--- src/rtl/uart_pkg.sv ---
// Shared UART definitions: transmitter and receiver FSM states, default baud
// divider and the 7-segment digit codes used by the display path.
package uart_pkg;

   localparam int DEFAULT_DELAY_FRAMES = 234;

   typedef enum logic [1:0] {
      IDLE  = 2'd0,
      START = 2'd1,
      DATA  = 2'd2,
      STOP  = 2'd3
   } tx_state_t;

   typedef enum logic [2:0] {
      RX_IDLE  = 3'd0,
      RX_START = 3'd1,
      RX_READ  = 3'd2,
      RX_WAIT  = 3'd3,
      RX_DONE  = 3'd4
   } rx_state_t;

   // Segment order {g,f,e,d,c,b,a}, active high.
   localparam logic [6:0] SEG_0     = 7'h3F;
   localparam logic [6:0] SEG_1     = 7'h06;
   localparam logic [6:0] SEG_2     = 7'h5B;
   localparam logic [6:0] SEG_3     = 7'h4F;
   localparam logic [6:0] SEG_4     = 7'h66;
   localparam logic [6:0] SEG_5     = 7'h6D;
   localparam logic [6:0] SEG_6     = 7'h7D;
   localparam logic [6:0] SEG_7     = 7'h07;
   localparam logic [6:0] SEG_8     = 7'h7F;
   localparam logic [6:0] SEG_9     = 7'h6F;
   localparam logic [6:0] SEG_BLANK = 7'h00;

   function automatic logic [6:0] seg_digit(input logic [3:0] digit);
      logic [6:0] seg;
      unique case (digit)
         4'd0:    seg = SEG_0;
         4'd1:    seg = SEG_1;
         4'd2:    seg = SEG_2;
         4'd3:    seg = SEG_3;
         4'd4:    seg = SEG_4;
         4'd5:    seg = SEG_5;
         4'd6:    seg = SEG_6;
         4'd7:    seg = SEG_7;
         4'd8:    seg = SEG_8;
         4'd9:    seg = SEG_9;
         default: seg = SEG_BLANK;
      endcase
      return seg;
   endfunction

endpackage

--- src/rtl/sync_fifo.sv ---
// Single-clock FIFO with a registered occupancy count and a combinational head
// on rdata_o; pushes while full and pops while empty are ignored.
module sync_fifo #(
   parameter int WIDTH = 8,
   parameter int DEPTH = 4
) (
   input  logic                     clk_i,
   input  logic                     reset_i,
   input  logic                     push_i,
   input  logic                     pop_i,
   input  logic [WIDTH-1:0]         wdata_i,
   output logic [WIDTH-1:0]         rdata_o,
   output logic                     full_o,
   output logic                     empty_o,
   output logic [$clog2(DEPTH):0]   count_o
);

   localparam int AW = $clog2(DEPTH);
   localparam logic [AW:0]   FULL_CNT = (AW+1)'(DEPTH);
   localparam logic [AW-1:0] PTR_ONE  = AW'(1);
   localparam logic [AW:0]   CNT_ONE  = (AW+1)'(1);

   logic [WIDTH-1:0] mem_q [DEPTH];
   logic [AW-1:0]    wr_ptr_q, rd_ptr_q;
   logic [AW:0]      count_q;
   logic             do_push, do_pop;

   assign full_o  = (count_q == FULL_CNT);
   assign empty_o = (count_q == '0);
   assign count_o = count_q;
   assign rdata_o = mem_q[rd_ptr_q];

   assign do_push = push_i && !full_o;
   assign do_pop  = pop_i && !empty_o;

   // NOTE: sequential state is updated with <= so every flop samples pre-edge values.
   always_ff @(posedge clk_i) begin
      if (reset_i) begin
         wr_ptr_q <= '0;
         rd_ptr_q <= '0;
         count_q  <= '0;
      end else begin
         if (do_push) wr_ptr_q <= wr_ptr_q + PTR_ONE;
         if (do_pop)  rd_ptr_q <= rd_ptr_q + PTR_ONE;
         unique case ({do_push, do_pop})
            2'b10:   count_q <= count_q + CNT_ONE;
            2'b01:   count_q <= count_q - CNT_ONE;
            default: count_q <= count_q;
         endcase
      end
   end

   // NOTE: storage has no reset; the pointers alone define which entries are valid.
   always_ff @(posedge clk_i) begin
      if (do_push) mem_q[wr_ptr_q] <= wdata_i;
   end

endmodule

--- src/rtl/uart_tx_stream.sv ---
// Buffered 8N1 UART transmitter: bytes queue in a small FIFO and leave LSB first
// back-to-back; the line is a flop that lags the FSM state by one cycle.
module uart_tx_stream
   import uart_pkg::*;
#(
   parameter int DELAY_FRAMES = DEFAULT_DELAY_FRAMES,
   parameter int FIFO_DEPTH   = 4
) (
   input  logic       clk_i,
   input  logic       reset_i,
   input  logic [7:0] tx_data_i,
   input  logic       tx_valid_i,
   output logic       tx_ready_o,
   output logic       uart_tx_o,
   output logic       busy_o
);

   localparam int BAUD_W = $clog2(DELAY_FRAMES);
   localparam int CNT_W  = $clog2(FIFO_DEPTH) + 1;
   localparam logic [BAUD_W-1:0] BAUD_LAST = BAUD_W'(DELAY_FRAMES - 1);
   localparam logic [BAUD_W-1:0] BAUD_ONE  = BAUD_W'(1);

   tx_state_t         state_q, state_d;
   logic [BAUD_W-1:0] baud_q, baud_d;
   logic [2:0]        bit_q, bit_d;
   logic [7:0]        shift_q, shift_d;
   logic              tx_q, tx_d;
   logic              busy_q;

   logic              fifo_push, fifo_pop;
   logic [7:0]        fifo_rdata;
   logic              fifo_full, fifo_empty;
   logic [CNT_W-1:0]  fifo_count;
   logic              baud_last;

   // Ready is masked during reset so nothing is accepted while the queue is flushed.
   assign tx_ready_o = !fifo_full && !reset_i;
   assign fifo_push  = tx_valid_i && tx_ready_o;
   assign baud_last  = (baud_q == BAUD_LAST);

   sync_fifo #(
      .WIDTH (8),
      .DEPTH (FIFO_DEPTH)
   ) u_fifo (
      .clk_i   (clk_i),
      .reset_i (reset_i),
      .push_i  (fifo_push),
      .pop_i   (fifo_pop),
      .wdata_i (tx_data_i),
      .rdata_o (fifo_rdata),
      .full_o  (fifo_full),
      .empty_o (fifo_empty),
      .count_o (fifo_count)
   );

   // NOTE: every output of this block gets a default first, so no path can infer a latch.
   always_comb begin
      state_d  = state_q;
      baud_d   = baud_q;
      bit_d    = bit_q;
      shift_d  = shift_q;
      fifo_pop = 1'b0;

      unique case (state_q)
         IDLE: begin
            if (!fifo_empty) begin
               fifo_pop = 1'b1;
               shift_d  = fifo_rdata;
               bit_d    = '0;
               baud_d   = '0;
               state_d  = START;
            end
         end
         START: begin
            if (baud_last) begin
               baud_d  = '0;
               state_d = DATA;
            end else begin
               baud_d = baud_q + BAUD_ONE;
            end
         end
         DATA: begin
            if (baud_last) begin
               baud_d  = '0;
               shift_d = {1'b0, shift_q[7:1]};
               bit_d   = bit_q + 3'd1;
               if (bit_q == 3'd7) state_d = STOP;
            end else begin
               baud_d = baud_q + BAUD_ONE;
            end
         end
         STOP: begin
            if (baud_last) begin
               baud_d = '0;
               // Chain straight into the next start bit when more bytes are waiting.
               if (!fifo_empty) begin
                  fifo_pop = 1'b1;
                  shift_d  = fifo_rdata;
                  bit_d    = '0;
                  state_d  = START;
               end else begin
                  state_d = IDLE;
               end
            end else begin
               baud_d = baud_q + BAUD_ONE;
            end
         end
      endcase
   end

   always_comb begin
      tx_d = 1'b1;
      unique case (state_q)
         START:   tx_d = 1'b0;
         DATA:    tx_d = shift_q[0];
         default: tx_d = 1'b1;
      endcase
   end

   always_ff @(posedge clk_i) begin
      if (reset_i) begin
         state_q <= IDLE;
         baud_q  <= '0;
         bit_q   <= '0;
         shift_q <= '0;
         tx_q    <= 1'b1;
         busy_q  <= 1'b0;
      end else begin
         state_q <= state_d;
         baud_q  <= baud_d;
         bit_q   <= bit_d;
         shift_q <= shift_d;
         tx_q    <= tx_d;
         // Registered alongside the line so busy falls right after the stop bit leaves.
         busy_q  <= (state_q != IDLE) || (fifo_count != '0);
      end
   end

   assign uart_tx_o = tx_q;
   assign busy_o    = busy_q;

endmodule
--- config.mk ---
export PLATFORM = asap7
export DESIGN_NAME = uart_tx_stream
export DESIGN_NICKNAME = d
export VERILOG_FILES = /design/src/rtl/uart_pkg.sv /design/src/rtl/sync_fifo.sv /design/src/rtl/uart_tx_stream.sv
export SDC_FILE = /design/constraint.sdc
export NUM_CORES = 1
export LEC_CHECK = 0
export BUFFER_PORTS_ARGS = -buffer_cell BUFx2_ASAP7_75t_R
export CAP_MARGIN = 20
export CORE_UTILIZATION = 60
export CORNER = TC
export DETAILED_ROUTE_END_ITERATION = 10
export PLACE_DENSITY = 0.88
export SETUP_SLACK_MARGIN = 2.0
export SLEW_MARGIN = 0
export SYNTH_ARGS = -nofsm -noshare
export SYNTH_HDL_FRONTEND = slang
export SYNTH_SLANG_ARGS = --single-unit
--- constraint.sdc ---
# times in ps, capacitances in fF
create_clock -name clk_i -period 565 [get_ports clk_i]
set_clock_uncertainty 15 [all_clocks]
set_input_delay 84.75 -clock clk_i [delete_from_list [all_inputs] [get_ports clk_i]]
set_output_delay 84.75 -clock clk_i [all_outputs]
set_load 5 [all_outputs]
Word-level counts from Yosys, hierarchy flattened

Memories as Yosys holds them, arrays and structs flattened. A register that Yosys moved wholly into a read port is not among the register bits.
Index checks and enable logic that the tools add are counted.

Bits in writable memories: 32
Logic and storage cells: 73
Memories: 1
Register bits after elaboration: 30
Input port bits: 11

Add/sub/neg operators: 6
Muxes and demuxes: 27
Reduce and logical (&&, ||, !) cells: 17
Equality and inequality tests: 13

Memories:

| name         | words | bits a word | read ports | clocked after memory_dff | wr ports | RTL line        | text |
|---|---|---|---|---|---|---|---|
| u_fifo.mem_q | 4     | 8           | 1          | 1                        | 1        | sync_fifo.sv:23 | `logic [WIDTH-1:0] mem_q [DEPTH];` |

Operators with widths:

| kind                | count |
|---|---|
| $mux 8              | 5 |
| $pmux 8 s3          | 1 |
| $pmux 8 s2          | 1 |
| $mux 2              | 7 |
| $ne 2x2->1 const B  | 5 |
| $mux 3              | 3 |
| $pmux 3 s3          | 1 |
| $add 8x1->8 const B | 1 |
| $eq 8x8->1 const B  | 1 |
| $pmux 2 s4          | 1 |
| $add 3x1->3 const B | 2 |
| $eq 2x2->1 const B  | 3 |
| $eq 3x3->1 const B  | 2 |
| $pmux 3 s2          | 1 |
| $reduce_bool 3->1   | 2 |
| $mux 1              | 5 |
| $reduce_and 5->1    | 1 |
| $add 2x1->2 const B | 2 |
| $eq 2x1->1 const B  | 2 |
| $logic_and 1x1->1   | 4 |
| $pmux 1 s2          | 2 |
| $reduce_bool 2->1   | 2 |
| $logic_not 1->1     | 3 |
| $logic_not 3->1     | 1 |
| other kinds (5)     | 5 |

Longest topological paths before layout

Gate-level depths: netlist (run 1).

Word-level depth: 7
Mapped depth: 9
Gate-level depth less buffers: 5

By module

Synthesis (run 1) repeated with hierarchy kept, for this count alone.

Cells, all modules: 392
Area total of the unflattened synthesis: 49.149 um^2

By module, submodules not included:

| module         | cells each | seq. area each (um^2) | times used | area an instance (um^2) |
|---|---|---|---|---|
| sync_fifo      | 228        | 11.956                | 1          | 28.854 |
| uart_tx_stream | 164        | 6.707                 | 1          | 20.295 |

Worst setup path before layout (run 1)

OpenSTA, ideal clock, no wires.

Path kind: in2reg
Start: input reset_i
End: memory u_fifo.mem_q[2][6]
Data required time: 530.3 ps
Slack: 252.9 ps
Library setup time: 19.7 ps
Data arrival time: 277.4 ps
Stages: 9
Cell sequence: BUFx6f -> INVx1 -> OA211x2 -> BUFx3 -> AND3x1 -> BUFx6f -> BUFx4f -> NOR2x1 -> AO21x1

Cells in the longest elaborated chain, start to end: 6

Ends and longest elaborated chain:

| element                      | RTL line             | text |
|---|---|---|
| from (decl)                  | uart_tx_stream.sv:10 | `input logic reset_i,` |
| $logic_not 1->1              | uart_tx_stream.sv:37 | `assign tx_ready_o = !fifo_full && !reset_i;` |
| $logic_and 1x1->1            | uart_tx_stream.sv:37 |  |
| $logic_and 1x1->1            | uart_tx_stream.sv:38 | `assign fifo_push = tx_valid_i && tx_ready_o;` |
| $logic_and 1x1->1            | sync_fifo.sv:33      | `assign do_push = push_i && !full_o;` |
| $mux 1                       | sync_fifo.sv:55      | `if (do_push) mem_q[wr_ptr_q] <= wdata_i;` |
| $mux 1 (implied by the code) | sync_fifo.sv:55      |  |
| to (decl)                    | sync_fifo.sv:23      |  |

No other way between the ends.

Worst setup path after layout (run 1)

Start: register state_q[1]
End: register shift_q[5]

Cells in the longest elaborated chain, start to end: 3
Elaborated cells between the ends (all ways): 8
Those cells by class: eq/ne: 4; mux: 1; reduce/logical: 3

Ends and longest elaborated chain:

| element                                                   | RTL line              | text |
|---|---|---|
| from (decl)                                               | uart_tx_stream.sv:23  | `tx_state_t state_q, state_d;` |
| from (signal assigned)                                    | uart_tx_stream.sv:129 | `state_q <= state_d;` |
| $eq 2x2->1 or $logic_not 2->1 (tied branches)             | uart_tx_stream.sv:64  | `unique case (state_q)` |
| $ne 2x2->1 (no line) or $reduce_bool 3->1 (tied branches) | n/a                   |  |
| $reduce_and 3->1 (no line)                                | n/a                   |  |
| to (signal assigned)                                      | uart_tx_stream.sv:132 | `shift_q <= shift_d;` |
| to (decl)                                                 | uart_tx_stream.sv:26  | `logic [7:0] shift_q, shift_d;` |

Parallel ways exist; a longest one is shown, timed or not.
A chain may end at the register's enable or synchronous reset.

==> flow_summary.json, run 1 <==
{
  "p_leak_uw": 0.0411,
  "yosys_warnings": 1,
  "syn-cell-area_um2": 47.2,
  "status": "finished, final reports clean",
  "fin_crit_sh_pct": 67.0,
  "wl_per_cell_um": 1.69,
  "whs_ps": 27.0,
  "end_kind": "flop",
  "h-tree-depth": 3,
  "path_clk_slew_ps": 38,
  "avgSynthCellArea_um2": 0.128,
  "initial_utilization_pct": 62.0,
  "via_count": 3129,
  "switching_share_pct": 34.2,
  "grt_pass1_vias": 2860,
  "critPathSlowestCell": "DFFHQNx1",
  "place_congestion": 0.538,
  "maxCapViolCount": 0,
  "synth_area_leaders": "DFFHQNx1 40%, AO21x1 7.4%, NAND2x1 5.2%",
  "drc": 0,
  "crit_fanout": 20,
  "grt-ovfl-total": 0,
  "n_fill_cell": 338,
  "wl_m3_um": 365,
  "slew-limit-headroom_pct": 32.8,
  "clock-sinks": 64,
  "pin_count": 14,
  "syn-num-nets": 381,
  "power_frac_clock_pct": 21.5,
  "p_int_uw": 355,
  "cp.required_ps": 610,
  "crit_arrival_ps": 424,
  "io_buffers": 13,
  "grt_max_degree": 28,
  "dp_slack_ps": 178,
  "worst_pin_slew_ps": 215,
  "hpwl_um": 525,
  "grt_usage_pct": 7.78,
  "wl_m4_um": 63,
  "maxSlewViolCount": 0,
  "p_switching_uw": 184,
  "final_cell_area_um2": 49.8,
  "crit_type": "reg -> reg",
  "ys_ff_latch": 64,
  "setup_slack_ps": 186,
  "total_power_uw": 539,
  "path_delay_family": "simple AND/OR/NAND/NOR gates",
  "m2_length_um": 291,
  "grt_first_pass_wirelength_mm": 1.23,
  "combPwrFrac_pct": 36.3,
  "avgViaCountPerCell": 7.18,
  "setup_violations": 0,
  "yosys.area.top_type": "DFFHQNx1",
  "p_seq_share_pct": 42.2,
  "synth.distinct_cells": 33,
  "cts_buffers": 9,
  "netlist.area_leader.share_pct": 39.6,
  "drive_gt1_share_pct": 25.3,
  "worst-path-buf-inv": 2,
  "area_delta_synth_final_pct": 5.56,
  "period_minus_slack_ps": 379,
  "hold_viol": 0,
  "ant_nets": 0,
  "rsz0062_at_grt": "no",
  "diodes": 0,
  "cts_resized": 0,
  "max_stage_delay_ps": 84,
  "die_y_um": 10.9,
  "start_kind": "flop",
  "rows": 32,
  "final_common_cell": "DFFHQNx1",
  "cts_tree": "done",
  "clock_latency_ps": 65,
  "fmax_mhz": 2640,
  "dpl_cell_area_um2": 47.7,
  "coreArea_um2": 76.0,
  "peakVddDrop_mv": 2.80,
  "num-nets-final": 378,
  "clockBufferDepth": 2,
  "powerDensity_mw_per_mm2": 10800,
  "drt_pre_antenna_iters": 4,
  "die_area_um2": 118,
  "cts_hold_buf": 0,
  "post-cts-setup-buffers": 0,
  "drtIter0Drc": 92,
  "syn-instance-count": 370,
  "worstHoldPathType": "in -> reg",
  "drt-total-wl_um": 737,
  "layout_common_cells": "64 x DFFHQNx1, 40 x AO21x1, 37 x INVx1",
  "synth-seq-area-share_pct": 39.6,
  "die_w_um": 10.9,
  "fin_setup_tns_ps": 0,
  "rrSetupSlack_ps": 186,
  "critical_path.cell_chain": "INVx1 -> NAND2x1 -> AOI211x1 -> BUFx3 -> OR3x1 -> OA211x2",
  "cts_root_buf": "BUFx2"
}
[per-layer routing]
layer	vias up	part of all wire (%)	GRT usage, %
M7	-	0	0
M6	0	0	0
M5	0	2.2	2.36
M4	21	8.5	2.41
M3	172	50	15.3
M2	1672	39	17.8
M1	1264	-	-
[stage by stage]
| step | utilization, % | cells |
|---|---|---|
| 2_1_floorplan | - | 370 |
| 3_3_place_gp | 62.7 | 420 |
| 3_5_place_dp | 62.7 | 420 |
| 4_1_cts | 65.5 | 436 |
| 5_1_grt | 65.5 | 436 |
| 6_report | 65.5 | 436 |
[sequential cells by signal, indices dropped and copies added, names as in the netlist, named ones only]
signal           count
state_q              2
busy_o               1
u_fifo.rd_ptr_q      2
u_fifo.wr_ptr_q      2
bit_q                3
baud_q               8
uart_tx_o            1
shift_q              8
u_fifo.mem_q        32
u_fifo.count_o       3
[power groups by stage]
stage                     registers [uW]  clock network, uW  logic (uW)
final                                228                116         196
after global routing                 230                121         205
after CTS                            227                116         196
after detailed placement             234                  0         195
after global placement               233                  0         192
after floorplan                      214                  0         204
[path summary, 6_finish.rpt]
| path | from | endpoint | depth (start not counted) |
|---|---|---|---|
| hold reg to reg | u_fifo.mem_q[3][5] | u_fifo.mem_q[3][5] | 2 |
| setup reg to reg | state_q[1] | shift_q[5] | 6 |
| hold / removal | tx_data_i[4] | u_fifo.mem_q[0][4] | 2 |
| setup / recovery | state_q[1] | shift_q[5] | 6 |
[cells by family (layout without fill, tap and decap cells)]
kind of cell,count (synthesis),after routing,synth area share (%)
AO/OA/AOI/OAI,106,106,24.7
XOR/XNOR,5,5,1.70
buffers and inverters,66,68,8.62
flip-flops,64,64,39.6
AND/OR/NAND/NOR,129,129,25.4
[cell usage after synthesis, drive strengths merged]
| master | instances |
|---|---|
| AO211 | 1 |
| AOI211 | 1 |
| INV | 37 |
| AND4 | 14 |
| AO21 | 40 |
| AOI21 | 12 |
| OAI22 | 6 |
| AND2 | 12 |
| OAI21 | 7 |
| NAND2 | 28 |
| OR5 | 2 |
| OR3 | 21 |
| DFFHQN | 64 |
| NOR2 | 28 |
| XOR2 | 1 |
| BUF | 29 |
| OR2 | 5 |
| AND5 | 1 |
| OA211 | 21 |
| OA21 | 14 |
| AO22 | 1 |
| OR4 | 6 |
| XNOR2 | 4 |
| AO31 | 1 |
| AND3 | 11 |
| AOI221 | 2 |
| NAND3 | 1 |
[area by class of cell]
cell class / instances / area [um^2] / area share (%)
Sequential cell: 64 / 18.7 / 37.5
Timing Repair Buffer: 15 / 1.12 / 2.25
Tap cell: 64 / 1.87 / 3.75
Clock buffer: 15 / 1.98 / 3.98
Multi-Input combinational cell: 240 / 24.5 / 49.1
Inverter: 37 / 1.62 / 3.25
Clock inverter: 1 / 0.102 / 0.205
Power figures use the tool's default switching activity.
==> run 2, diff against run 1 <==
Settings changed: CORE_UTILIZATION 60 to 55, PLACE_DENSITY 0.88 to 0.85.
Clock period 565 ps to 340 ps, I/O delays scaled along.
==> run 2 against run 1 <==
Net effect: via count up 3.3%; largest cell class unchanged; utilization is 5.1 points lower; critical path depth shrank 1; clock-buffer cell count is 4 lower; sequential cell count did not move; register-to-register slack worse by 150 ps; setup slack worse by 150 ps; die area up 7.4%; largest power group unchanged; non-clock buffer count grew 21; first-iteration DRC count decreased by 33%; global-route usage fell by 0.058 points; routed wire length up 2.0%.
==> flow_summary.json, run 2 (same netlist as run 1, synthesis figures left out) <==
{
  "crit_arrival_ps": 344,
  "post-cts-setup-buffers": 0,
  "drt_pre_antenna_iters": 4,
  "drc": 0,
  "p_leak_uw": 0.0430,
  "coreArea_um2": 84.8,
  "end_kind": "flop",
  "place_congestion": 0.543,
  "ant_nets": 0,
  "maxSlewViolCount": 0,
  "worstHoldPathType": "in -> reg",
  "largest_reg_flops": 32,
  "die_area_um2": 127,
  "worst_pin_slew_ps": 107,
  "hpwl_um": 524,
  "cts_root_buf": "BUFx2",
  "crit_fanout": 6,
  "grt_max_degree": 21,
  "drive_gt1_share_pct": 29.3,
  "grt_usage_pct": 7.72,
  "rsz0062_at_grt": "no",
  "path_clk_slew_ps": 39,
  "crit_type": "reg -> reg",
  "clock_latency_ps": 65,
  "fin_setup_tns_ps": 0,
  "avgViaCountPerCell": 7.01,
  "peakVddDrop_mv": 4.02,
  "drtIter0Drc": 62,
  "io_buffers": 13,
  "slew-limit-headroom_pct": 66.7,
  "die_w_um": 11.3,
  "initial_utilization_pct": 55.7,
  "fmax_mhz": 3260,
  "cp.required_ps": 377,
  "clockBufferDepth": 2,
  "num-nets-final": 399,
  "powerDensity_mw_per_mm2": 17100,
  "drt-total-wl_um": 752,
  "final_common_cell": "DFFHQNx1",
  "setup_violations": 0,
  "rows": 34,
  "start_kind": "flop",
  "status": "finished, final reports clean",
  "h-tree-depth": 3,
  "die_y_um": 11.3,
  "top_register": "u_fifo.mem_q",
  "maxCapViolCount": 0,
  "hold_viol": 0,
  "grt_first_pass_wirelength_mm": 1.27,
  "area_delta_synth_final_pct": 8.59,
  "clock-sinks": 64,
  "period_minus_slack_ps": 307,
  "total_power_uw": 875,
  "diodes": 0,
  "cts_tree": "done",
  "via_count": 3232,
  "grt-ovfl-total": 0,
  "wl_per_cell_um": 1.63,
  "top_regs": "u_fifo.mem_q: 32 flops, baud_q: 8 flops, shift_q: 8 flops",
  "layout_common_cells": "64 x DFFHQNx1, 40 x AO21x1, 37 x INVx1",
  "fin_crit_sh_pct": 90.3,
  "pin_count": 14,
  "cts_buffers": 9,
  "grt_pass1_vias": 2958
}
[run 2: per-stage QoR]
| step | area [um^2] | instances | worst slack, ps | utilization, % | hold WS [ps] |
|---|---|---|---|---|---|
| after global routing | 51.2 | 461 | 26.5 | 60.4 | 4.72 |
| after CTS | 51.2 | 461 | 35.2 | 60.4 | 5.11 |
| after floorplan | 47.2 | 370 | 53.7 | - | 44.2 |
| final | 51.2 | 461 | 33.0 | 60.4 | 7.91 |
| after detailed placement | 49.0 | 437 | 42.4 | 57.8 | 49.9 |
| after global placement | 49.0 | 437 | 45.3 | 57.8 | 49.8 |
[run 2: worst paths after layout]
check                           from                 end  slack [ps]  cells after the start
setup / recovery           baud_q[6]                flop          33                      5
hold / removal               reset_i   u_fifo.count_o[2]           8                      3
setup reg to reg           baud_q[6]                flop          33                      5
hold reg to reg   u_fifo.mem_q[3][6]  u_fifo.mem_q[3][6]          49                      2
[run 2: layout make-up]
| class | count | area (um^2) |
|---|---|---|
| Clock buffer | 11 | 1.17 |
| Timing Repair Buffer | 36 | 2.90 |
| Fill cell | 412 | 33.5 |
| Inverter | 37 | 1.62 |
| Tap cell | 68 | 1.98 |
| Multi-Input combinational cell | 240 | 24.5 |
| Sequential cell | 64 | 18.7 |
| Clock inverter | 5 | 0.452 |
[run 2: where the power goes]
| part | internal [uW] | switching [uW] |
|---|---|---|
| registers | 317 | 44.1 |
| clock network | 66.4 | 88.8 |
| logic | 177 | 182 |
[run 2: repair_timing]
action / 4_1_cts / 5_1_grt
hold endpoints to repair: 18 / 0
hold buffers: 8 / 0
resized for setup: 0 / 0
[run 2: per-layer routing]
layer / wire [um] / GRT usage, % / vias to the layer above
M1: - / - / 1306
M2: 301 / 17.6 / 1728
M6: 0 / 0 / 0
M5: 17 / 2.41 / 0
M7: 0 / 0 / -
M3: 372 / 15.4 / 178
M4: 60 / 2.13 / 20
[run 2: critical path, stage by stage (launching register included)]
cell      delay [ps]
DFFHQNx1          74
OR4x1             43
OR5x2             69
OAI21x1           35
XNOR2x2           35
AND2x2            20
